`config.mk`:
```
export PLATFORM = asap7
export DESIGN_NAME = hazard_ctrl
export DESIGN_NICKNAME = d
export VERILOG_FILES = /design/src/rtl/hazard_ctrl.sv
export SDC_FILE = /design/constraint.sdc
export NUM_CORES = 1
export LEC_CHECK = 0
export BUFFER_PORTS_ARGS = -buffer_cell BUFx4_ASAP7_75t_R
export CAP_MARGIN = 20
export CORE_AREA = 1 1 12 7.9
export CORNER = TC
export DETAILED_ROUTE_END_ITERATION = 8
export DIE_AREA = 0 0 13 8.9
export SETUP_SLACK_MARGIN = 40.0
export SYNTH_ARGS = -nofsm -noshare
export SYNTH_HDL_FRONTEND = slang
export SYNTH_SLANG_ARGS = --single-unit
```
`constraint.sdc`:
```
# times in ps, capacitances in fF
create_clock -name clk -period 260 [get_ports clk]
set_input_delay 13 -clock clk [delete_from_list [all_inputs] [get_ports clk]]
set_output_delay 13 -clock clk [all_outputs]
set_load 3 [all_outputs]
```
`src/rtl/hazard_ctrl.sv`:
```
// Pipeline hazard control: load-use stalls, taken-branch flushes and data-memory freezes.
// Optional HAZARD_PERF_CNT_EN adds saturating stall/flush cycle counters.
module hazard_ctrl #(
    parameter int unsigned LOAD_STALL_CYCLES = 1,
    parameter int unsigned FLUSH_CYCLES      = 1,
    parameter int unsigned MEM_TIMEOUT       = 255
) (
    input  logic       clk,
    input  logic       rst,
    input  logic [4:0] if_id_rs1_i,
    input  logic [4:0] if_id_rs2_i,
    input  logic       if_id_uses_rs2_i,
    input  logic       id_ex_MemRead_i,
    input  logic [4:0] id_ex_wr_i,
    input  logic       ex_branch_taken_i,
    input  logic       mem_req_i,
    input  logic       mem_ready_i,
    output logic       pc_write_o,
    output logic       if_id_write_o,
    output logic       if_id_flush_o,
    output logic       id_ex_write_o,
    output logic       id_ex_flush_o,
    output logic       ex_mem_write_o,
    output logic       mem_err_o
`ifdef HAZARD_PERF_CNT_EN
    ,
    output logic [31:0] stall_cnt_o,
    output logic [31:0] flush_cnt_o
`endif
);

    localparam int unsigned CNT_W  = 4;
    localparam int unsigned WAIT_W = 16;
    localparam logic [CNT_W-1:0]  LS_LOAD = CNT_W'(LOAD_STALL_CYCLES - 1);
    localparam logic [CNT_W-1:0]  FL_LOAD = CNT_W'(FLUSH_CYCLES - 1);
    localparam logic [WAIT_W-1:0] TIMEOUT = WAIT_W'(MEM_TIMEOUT);

    typedef enum logic [1:0] {RUN, LU_STALL, BR_FLUSH, MEM_WAIT} state_e;

    state_e             state_q, state_d, ret_q, ret_d, base_st;
    logic [CNT_W-1:0]   cnt_q, cnt_d, ret_cnt_q, ret_cnt_d, base_cnt;
    logic [WAIT_W-1:0]  wait_q, wait_d;
    logic               err_q, err_d;
    logic               frozen, hazard;

    always_ff @(posedge clk or posedge rst) begin
        if (rst) begin
            state_q   <= RUN;
            cnt_q     <= '0;
            ret_q     <= RUN;
            ret_cnt_q <= '0;
            wait_q    <= '0;
            err_q     <= 1'b0;
        end else begin
            state_q   <= state_d;
            cnt_q     <= cnt_d;
            ret_q     <= ret_d;
            ret_cnt_q <= ret_cnt_d;
            wait_q    <= wait_d;
            err_q     <= err_d;
        end
    end

    assign mem_err_o = err_q;

    // The ready cycle of a freeze behaves as a normal cycle of the state that was frozen.
    always_comb begin
        pc_write_o     = 1'b1;
        if_id_write_o  = 1'b1;
        if_id_flush_o  = 1'b0;
        id_ex_write_o  = 1'b1;
        id_ex_flush_o  = 1'b0;
        ex_mem_write_o = 1'b1;
        state_d        = state_q;
        cnt_d          = cnt_q;
        ret_d          = ret_q;
        ret_cnt_d      = ret_cnt_q;
        wait_d         = wait_q;
        err_d          = err_q;

        base_st  = (state_q == MEM_WAIT) ? ret_q : state_q;
        base_cnt = (state_q == MEM_WAIT) ? ret_cnt_q : cnt_q;
        frozen   = (state_q == MEM_WAIT) ? !mem_ready_i : (mem_req_i && !mem_ready_i);
        hazard   = id_ex_MemRead_i && (id_ex_wr_i != 5'd0) &&
                   ((id_ex_wr_i == if_id_rs1_i) ||
                    (if_id_uses_rs2_i && (id_ex_wr_i == if_id_rs2_i)));

        if (frozen) begin
            pc_write_o     = 1'b0;
            if_id_write_o  = 1'b0;
            id_ex_write_o  = 1'b0;
            ex_mem_write_o = 1'b0;
            state_d        = MEM_WAIT;
            if (state_q != MEM_WAIT) begin
                ret_d     = state_q;
                ret_cnt_d = cnt_q;
            end
            if (wait_q < TIMEOUT) begin
                wait_d = wait_q + WAIT_W'(1);
            end
            if (wait_d == TIMEOUT) begin
                err_d = 1'b1;
            end
        end else begin
            wait_d = '0;
            if (ex_branch_taken_i) begin
                if_id_flush_o = 1'b1;
                id_ex_flush_o = 1'b1;
                state_d       = (FLUSH_CYCLES > 1) ? BR_FLUSH : RUN;
                cnt_d         = FL_LOAD;
            end else begin
                case (base_st)
                    BR_FLUSH: begin
                        if_id_flush_o = 1'b1;
                        id_ex_flush_o = 1'b1;
                        state_d       = (base_cnt <= CNT_W'(1)) ? RUN : BR_FLUSH;
                        cnt_d         = base_cnt - CNT_W'(1);
                    end
                    LU_STALL: begin
                        pc_write_o    = 1'b0;
                        if_id_write_o = 1'b0;
                        id_ex_flush_o = 1'b1;
                        state_d       = (base_cnt <= CNT_W'(1)) ? RUN : LU_STALL;
                        cnt_d         = base_cnt - CNT_W'(1);
                    end
                    default: begin
                        state_d = RUN;
                        cnt_d   = '0;
                        if (hazard) begin
                            pc_write_o    = 1'b0;
                            if_id_write_o = 1'b0;
                            id_ex_flush_o = 1'b1;
                            state_d       = (LOAD_STALL_CYCLES > 1) ? LU_STALL : RUN;
                            cnt_d         = LS_LOAD;
                        end
                    end
                endcase
            end
        end

        if (rst) begin
            pc_write_o     = 1'b0;
            if_id_write_o  = 1'b0;
            id_ex_write_o  = 1'b0;
            ex_mem_write_o = 1'b0;
            if_id_flush_o  = 1'b1;
            id_ex_flush_o  = 1'b1;
        end
    end

`ifdef HAZARD_PERF_CNT_EN
    logic [31:0] stall_cnt_q, flush_cnt_q;

    always_ff @(posedge clk or posedge rst) begin
        if (rst) begin
            stall_cnt_q <= '0;
            flush_cnt_q <= '0;
        end else begin
            if (!pc_write_o && (stall_cnt_q != '1)) begin
                stall_cnt_q <= stall_cnt_q + 32'd1;
            end
            if (id_ex_flush_o && (flush_cnt_q != '1)) begin
                flush_cnt_q <= flush_cnt_q + 32'd1;
            end
        end
    end

    assign stall_cnt_o = stall_cnt_q;
    assign flush_cnt_o = flush_cnt_q;
`endif

endmodule

```
==> impl_metrics.toml, run 1 <==
[global_route]
track_usage = 0.0576
grt_pass1_wl_microns = 828
grt_pass1_vias = 1739
grt_max_degree = 30
overflow = 0

[timing]
hold_viol = 0
tns_ps = -152
fin_worst_skew_ps = 3.10
finalSetupViolCount = 9
finalCriticalPeriod_ps = 285
max_freq_ghz = 3.50
slew_violations = 0
max_slew_margin = 0.723
finalCritPeriodShare = 1.10
tightest_slew_ps = 88.8
layout_setup_ws_ps = -25.5
rsz0062_at_grt = "yes"

[drt]
first_iter_violations = 26
dr.pass1.iters = 2
drc = 0
wl_per_cell_microns = 1.61
vias_per_cell = 6.06
dr_total_vias = 1914
ant_nets = 0
totalWireLength_microns = 509

[placement]
hpwl_microns = 358
dp_slack_ps = -11.9
gp_congestion = 0.529
io_buffer_count = 28
place_area_sq_um = 31.5
dp.cells = 278

[floorplan]
die-area_sq_um = 116
num_rows = 25
fp.dieH_microns = 8.90
start_util = 0.337
die-width_microns = 13
pin_count = 29
core-area_sq_um = 74.0

[layout]
syn_to_final_growth_pct = 45.3
layout.nets = 287
final_cell_area_sq_um = 36.2
final_cells = 316
final_common_cell = "BUFx3"
multi_input_area_sq_um = 13.2
antenna_cells = 0
fillers = 376
final-seq-area_sq_um = 11.0
drive_gt1_frac = 0.511
mostFrequentLayoutCells = "BUFx3, BUFx4, DFFASRHQNx1, TIEHIx1, BUFx6f"
post-route-util = 0.489

[critical_path]
crit_type = "register to output pin"
critPathLaunchType = "register"
crit_required_ps = 247
slowest_stage = "DFFASRHQNx1"
crit_path_end_kind = "output pin"
cp.arrival_ps = 272
slowest_delay_ps = 61
crit_path_frequent_cell = "BUFx6f"
path_cells = "BUFx6f, OR2x6, AO21x2, AND2x4, NAND2x2, OAI21x1, BUFx6f"
critPathMaxFanout = 7

[status]
violations = "negative setup slack"
status = "complete, but fails checks"

[synth]
ys_seq_elements = 29
ys_types = 37
synth_area_sq_um = 24.9
synthFlopType = "DFFASRHQNx1"
ys_async_sr_fraction = 1.00
avgSynthCellArea_sq_um = 0.153
ys_warn_count = 1
netlist_instances = 163
ys_seq_area_frac = 0.441

[cts]
cts_buffer_depth = 2
clock_sinks = 29
cts_buffers = 5
root_buffer = "BUFx4"
clkLatencyLatePin_ps = 54
path_clk_slew_ps = 20
tritoncts = "built"
h-tree-depth = 2

[power_and_ir_drop]
irDropWorstVdd_mv = 3.98
leakage_nw = 30.7
power_density_nw_per_um2 = 11300

[worst_hold_path]
hp-class = "input port to async pin"

[run]
cap_violations = 0
[report_power, final]
part	internal (mW)	total, mW	switching, mW
sequential	0.106	0.117	0.0116
combinational	0.0960	0.170	0.0741
clock	0.0762	0.122	0.0461
total	0.278	0.410	0.132
[synth_stat cells, types with 4 or more instances]
| master | instances | area, sq um |
|---|---|---|
| AND3x1 | 6 | 0.525 |
| AO21x1 | 12 | 1.05 |
| NOR2x1 | 10 | 0.875 |
| AOI21x1 | 5 | 0.583 |
| AND2x2 | 12 | 1.05 |
| INVx1 | 13 | 0.569 |
| NAND2x1 | 7 | 0.612 |
| OA21x2 | 6 | 0.612 |
| OR4x1 | 5 | 0.510 |
| OR3x1 | 6 | 0.525 |
| XNOR2x2 | 12 | 1.92 |
| DFFASRHQNx1 | 29 | 11.0 |
| OAI21x1 | 4 | 0.467 |
[path summary, 6_finish.rpt]
kind                                    from             to  slack, ps  cells past startpoint
worst max-delay path              state_q[0]  if_id_write_o        -25                      7
worst min-delay path                     rst       ret_q[0]          6                      3
worst max register to register    state_q[1]     state_q[0]        -15                      8
worst min register to register  ret_cnt_q[0]   ret_cnt_q[0]         59                      1
max in group asynchronous                rst       ret_q[1]        224                      3
min in group clk                   mem_req_i       ret_q[1]          8                      4
[metrics by stage]
stage                     power (mW)  hold WS [ps]
after floorplan                0.225          26.3
after global placement         0.257          54.7
after detailed placement       0.256          55.2
after CTS                      0.406          6.31
after global routing           0.425          7.29
final                          0.410          6.50
[critical path: cells and delay by family (launching register included)]
kind	cells	cell delay [ps]
AOI/OAI and AO/OA	2	46
DFF	1	61
and+or+nand+nor	3	63
buffers and inverters	2	48
[per-layer routing]
metal / GRT usage / wire [microns]
M7: 0 / 0
M3: 0.0941 / 213
M2: 0.148 / 232
M5: 0.0167 / 13
M4: 0.0241 / 50
M6: 0 / 0
[final cells by class]
cell class	count	share of cell area
flip-flops and latches	29	0.304
multi-input cells	114	0.366
clock buffers	8	0.0294
repair buffers	73	0.209
tie cells	29	0.0351
inverters	13	0.0165
well taps	50	0.0403
[cells by family (layout without fill, tap and decap cells)]
| group | after synthesis | in the layout | synth area share |
|---|---|---|---|
| AO/OA/AOI/OAI | 38 | 38 | 0.175 |
| XOR/XNOR | 16 | 16 | 0.104 |
| buffers and inverters | 19 | 94 | 0.0457 |
| flip-flops | 29 | 29 | 0.441 |
| other | 1 | 29 | 0.00176 |
| AND/OR/NAND/NOR | 60 | 60 | 0.232 |
[state kept, by name, summed over array words and instances (netlist names)]
name,count
mem_err_o,1
state_q,2
ret_q,2
cnt_q,4
ret_cnt_q,4
wait_q,16
[repair_timing]
item / in CTS / in global routing
setup buffers: 19 / 10
endpoints found under the setup margin: 23 / 21
hold buffers: 1 / 0
cloned: 0 / 0
pin swaps: 29 / 16
gates resized for setup: 20 / 5
hold endpoints to repair: 1 / 0
Power figures use the tool's default switching activity.
==> inputs of run 2 (changes only) <==
--- a/config.mk
+++ b/config.mk
@@ -5,12 +5,14 @@
 export SDC_FILE = /design/constraint.sdc
 export NUM_CORES = 1
 export LEC_CHECK = 0
+export ABC_AREA = 1
 export BUFFER_PORTS_ARGS = -buffer_cell BUFx4_ASAP7_75t_R
 export CAP_MARGIN = 20
-export CORE_AREA = 1 1 12 7.9
+export CORE_AREA = 1 1 10.4 6.9
 export CORNER = TC
 export DETAILED_ROUTE_END_ITERATION = 8
-export DIE_AREA = 0 0 13 8.9
+export DIE_AREA = 0 0 11.4 7.9
+export PLACE_DENSITY_LB_ADDON = 0.2
 export SETUP_SLACK_MARGIN = 40.0
 export SYNTH_ARGS = -nofsm -noshare
 export SYNTH_HDL_FRONTEND = slang
==> run 2 against run 1 <==
  * The run still ends with negative setup slack unresolved
  * Fmax increased by 0.14%
  * Cell area increased by 3.0%
  * Area after synthesis increased by 6.9%
  * First-iteration DRC count increased by 19%
  * Critical path type unchanged
  * Critical path depth increased by 1
  * Sequential share of layout area decreased by 0.89 points
  * Cell count increased by 2.5%
==> impl_metrics.toml, run 2 <==
[synth]
ys_seq_area_frac = 0.413
synth_top_area_frac = 0.413
synthFlopType = "DFFASRHQNx1"
ys_seq_elements = 29
ys_types = 25
yosys.area.top_type = "DFFASRHQNx1"
synth_area_sq_um = 26.6
netlist_instances = 185
yosysMostFrequentCell = "NOR2x1"
ys_warn_count = 1
synthTopCellsByCount = "NOR2x1, DFFASRHQNx1, INVx1"
avgSynthCellArea_sq_um = 0.144
ys_async_sr_fraction = 1.00
synth.area.top_cells = "DFFASRHQNx1, NOR2x1, XOR2x2"

[layout]
largest_register_ffs = 16
syn_to_final_growth_pct = 40.0
drive_gt1_frac = 0.440
post-route-util = 0.704
reg_top3 = "wait_q: 16 flops, cnt_q: 4 flops, ret_cnt_q: 4 flops"
layout.nets = 305
final_common_cell = "BUFx3"
antenna_cells = 0
mostFrequentLayoutCells = "BUFx3, DFFASRHQNx1, TIEHIx1"
fillers = 259
regMostFlops = "wait_q"

[floorplan]
die-width_microns = 11.4
core-area_sq_um = 53.0
start_util = 0.503
pin_count = 29
num_rows = 21
die-area_sq_um = 90.1
fp.dieH_microns = 7.90

[global_route]
grt_pass1_wl_microns = 777
grt_pass1_vias = 1764
track_usage = 0.0682
grt_max_degree = 23
overflow = 0

[placement]
gp_congestion = 0.510
hpwl_microns = 354
io_buffer_count = 28
dp_slack_ps = 8.30

[critical_path]
crit_required_ps = 247
regToRegSetupSlack_ps = -15
critPathMaxFanout = 3
crit_path_end_kind = "output pin"
critPathLaunchType = "register"
crit_type = "register to output pin"
cp.arrival_ps = 272

[cts]
cts_buffers = 5
cts_buffer_depth = 2
path_clk_slew_ps = 27
h-tree-depth = 2
tritoncts = "built"
root_buffer = "BUFx2"
clock_sinks = 29
clkLatencyLatePin_ps = 49

[timing]
fin_worst_skew_ps = 4.08
slew_violations = 0
rsz0062_at_grt = "yes"
hold_viol = 0
max_freq_ghz = 3.51
tightest_slew_ps = 90.1
max_slew_margin = 0.718
layout_setup_ws_ps = -25.1
finalCritPeriodShare = 1.10
finalSetupViolCount = 7
finalCriticalPeriod_ps = 285

[drt]
vias_per_cell = 5.74
dr_total_vias = 1859
dr.pass1.iters = 3
dr_wl_m4_microns = 39
totalWireLength_microns = 475
wl_m3_microns = 214
drc = 0
ant_nets = 0
wirelength_m2_microns = 193
first_iter_violations = 31
wl_per_cell_microns = 1.47

[power_and_ir_drop]
p_sw_mw = 0.119
irDropWorstVdd_mv = 3.68
power_frac_comb = 0.434
p_int_mw = 0.211
switching_share = 0.360
power_density_nw_per_um2 = 8840
p_seq_frac = 0.328
power.share.clock = 0.238
leakage_nw = 30.2

[worst_hold_path]
hp-class = "input port to register"

[status]
status = "complete, but fails checks"
violations = "negative setup slack"

[run]
cap_violations = 0
-- run 2: what timing repair did --
action	in CTS	in global routing
resized for setup	30	8
pin swaps	21	5
hold buffers	1	0
setup buffers	25	2
endpoints found under the hold margin	7	0
cloned	0	0
endpoints found under the setup margin	32	30
-- run 2: power by group through the flow --
| stage | clock [mW] | combinational, mW | sequential [mW] |
|---|---|---|---|
| finish | 0.0785 | 0.143 | 0.108 |
| global route | 0.0845 | 0.149 | 0.108 |
| CTS | 0.0794 | 0.138 | 0.107 |
| detailed placement | 0 | 0.113 | 0.111 |
| global placement | 0 | 0.113 | 0.111 |
| floorplan | 0 | 0.0899 | 0.110 |
-- run 2: cells by family (layout without fill, tap and decap cells) --
| group | Yosys count | after routing | synth area share |
|---|---|---|---|
| AO/OA/AOI/OAI | 39 | 39 | 0.162 |
| XOR/XNOR | 16 | 16 | 0.0964 |
| buffers and inverters | 30 | 99 | 0.0581 |
| flip-flops | 29 | 29 | 0.413 |
| other | 1 | 29 | 0.00164 |
| AND/OR/NAND/NOR | 70 | 70 | 0.269 |
-- run 2: worst paths after layout --
path | from | to | depth (start not counted)
worst max-delay path | state_q[0] | if_id_write_o | 8
worst min-delay path | ex_branch_taken_i | state_q[0] | 3
worst max register to register | state_q[0] | mem_err_o | 10
worst min register to register | mem_err_o | mem_err_o | 1
max in group asynchronous | rst | wait_q[1] | 4
min in group asynchronous | rst | state_q[0] | 3
-- run 2: cell type report --
type	instances	area [sq um]	area share
well taps	42	1.22	0.0329
tie cells	29	1.27	0.0340
flip-flops and latches	29	11.0	0.295
inverters	24	1.21	0.0325
clock buffers	6	0.569	0.0153
multi-input cells	125	14.7	0.394
repair buffers	69	7.33	0.197
-- run 2: layer usage --
| metal | share of wire | GRT usage | up-vias |
|---|---|---|---|
| M4 | 0.082 | 0.0278 | 32 |
| M5 | 0.057 | 0.0192 | 0 |
| M2 | 0.41 | 0.156 | 994 |
| M1 | - | - | 746 |
| M3 | 0.45 | 0.131 | 87 |
| M6 | 0 | 0 | 0 |
| M7 | 0 | 0 | - |
-- run 2: critical path, stage by stage, from the launching register on --
cell         delay (ps)
DFFASRHQNx1          70
BUFx3                26
NOR2x2               12
OA21x2               30
BUFx6f               21
NOR2x2                9
INVx1                10
AOI21x1              18
BUFx4f               23
-- run 2: metrics by stage --
stage	instances	cell area (sq um)	TNS, ps	power, mW	hold WS (ps)
2_1_floorplan	213	28.1	0	0.200	43.5
3_3_place_gp	290	32.8	0	0.223	44.0
3_5_place_dp	290	32.8	0	0.224	43.6
4_1_cts	322	36.7	-75.8	0.325	2.94
5_1_grt	324	37.3	-195	0.342	0.0386
6_report	324	37.3	-133	0.330	3.34
==> inputs of run 3 (changes only) <==
--- a/config.mk
+++ b/config.mk
@@ -14,6 +14,7 @@
 export DIE_AREA = 0 0 11.4 7.9
 export PLACE_DENSITY_LB_ADDON = 0.2
 export SETUP_SLACK_MARGIN = 40.0
+export SKIP_CTS_REPAIR_TIMING = 1
 export SYNTH_ARGS = -nofsm -noshare
 export SYNTH_HDL_FRONTEND = slang
 export SYNTH_SLANG_ARGS = --single-unit
==> run 3 against run 2 <==
  * Fmax shrank 3.3%
  * Register-to-register slack gained 14 ps
  * The run still ends with negative setup slack unresolved
  * Die area is the same
  * Clock skew grew 0.36 ps
  * Core utilization shrank 0.58 points
  * Count of clock-buffer cells in the layout is the same
  * Via count grew 0.16%
  * Flip-flop and latch count is the same
  * Clock power shrank 0.9%
==> impl_metrics.toml, run 3 (same netlist as run 2, synthesis figures left out) <==
[status]
status = "complete, but fails checks"
violations = "negative setup slack"

[drt]
vias_per_cell = 5.76
dr.pass1.iters = 3
dr_total_vias = 1862
wl_per_cell_microns = 1.46
first_iter_violations = 36
totalWireLength_microns = 472
ant_nets = 0
drc = 0

[layout]
largest_register_ffs = 16
drive_gt1_frac = 0.448
mostFrequentLayoutCells = "BUFx3, DFFASRHQNx1, TIEHIx1"
multi_input_area_sq_um = 14.8
antenna_cells = 0
final_cells = 323
final-seq-area_sq_um = 11.0
final_cell_area_sq_um = 37.0
syn_to_final_growth_pct = 38.9
post-route-util = 0.698
regMostFlops = "wait_q"
layout.nets = 304
final_common_cell = "BUFx3"
reg_top3 = "wait_q: 16 flops, cnt_q: 4 flops, ret_cnt_q: 4 flops"
fillers = 276

[global_route]
grt_pass1_vias = 1615
overflow = 0
track_usage = 0.0616
grt_pass1_wl_microns = 705
grt_max_degree = 23

[critical_path]
r2r_end = "cnt_q[3]"
crit_required_ps = 247
path_cells = "BUFx3, NOR2x2, OA21x2, BUFx6f, NOR2x2, INVx1, AOI21x1, BUFx6f"
r2r_cells = 9
crit_end = "if_id_write_o"
cp.arrival_ps = 282
critPathMaxFanout = 6
slowest_stage = "DFFASRHQNx1"
slowest_delay_ps = 64
crit_path_end_kind = "output pin"
critPathLaunchType = "register"
crit_type = "register to output pin"
regToRegSetupSlack_ps = -1
crit_start = "state_q[1]"
r2r-start = "state_q[1]"

[cts]
tritoncts = "built"
cts_buffers = 5
clock_sinks = 29
cts_buffer_depth = 2
h-tree-depth = 2
path_clk_slew_ps = 26
root_buffer = "BUFx2"
clkLatencyLatePin_ps = 49

[floorplan]
core-area_sq_um = 53.0
die-width_microns = 11.4
die-area_sq_um = 90.1
start_util = 0.503
num_rows = 21
fp.dieH_microns = 7.90
pin_count = 29

[timing]
max_freq_ghz = 3.39
tns_ps = -138
tightest_slew_ps = 91.4
whs_ps = 4.86
finalSetupViolCount = 8
hold_viol = 0
finalCritPeriodShare = 1.13
fin_worst_skew_ps = 4.44
finalCriticalPeriod_ps = 295
max_slew_margin = 0.714
layout_setup_ws_ps = -34.9
rsz0062_at_grt = "yes"
slew_violations = 0

[worst_hold_path]
min_path_cells = 3
hp-class = "input port to register"

[placement]
dp.cells = 290
io_buffer_count = 28
dp_slack_ps = 8.30
hpwl_microns = 354
place_area_sq_um = 32.8
gp_congestion = 0.510

[run]
cap_violations = 0

[power_and_ir_drop]
p_total_mw = 0.326
irDropWorstVdd_mv = 3.88
leakage_nw = 29.6
power_density_nw_per_um2 = 8800
-- run 3: cell types whose count changed in the layout (fill, tap and decap cells not counted), moves of 2 or more --
cell	previous run	this run
BUFx3	31	34
BUFx4	22	24
BUFx4f	4	0
NOR2x1	27	25
NOR2x2	9	11
-- run 3: how the worst min path moves through the flow --
stage	start	endpoint	slack [ps]
2_1_floorplan	rst	ex_mem_write_o	44
3_3_place_gp	rst	state_q[0]	44
3_5_place_dp	rst	state_q[0]	44
4_1_cts	rst	state_q[0]	-14
5_1_grt	ex_branch_taken_i	state_q[0]	0.6
6_report	ex_branch_taken_i	state_q[0]	5
-- run 3: final cells by class --
cell class,instances,share of cell area
Timing Repair Buffer,68,0.187
Sequential cell,29,0.297
Inverter,24,0.0323
Tie cell,29,0.0343
Tap cell,42,0.0331
Clock buffer,6,0.0154
Multi-Input combinational cell,125,0.400
-- run 3: routing by layer --
layer	global-route usage	wire length, microns
M4	0.0269	44
M3	0.108	203
M6	0	0
M5	0.0172	26
M7	0	0
M2	0.150	197
-- run 3: power by group --
| part | switching [mW] | internal, mW |
|---|---|---|
| Clock | 0.0421 | 0.0357 |
| Combinational | 0.0657 | 0.0730 |
| Sequential | 0.0101 | 0.0990 |
| Total | 0.118 | 0.208 |
-- run 3: worst max-delay path, delay by kind of cell (launching register included) --
kind	cells	cell delay [ps]
buffers and inverters	4	82
flip-flops	1	64
AO/OA/AOI/OAI	2	56
AND/OR/NAND/NOR	2	29
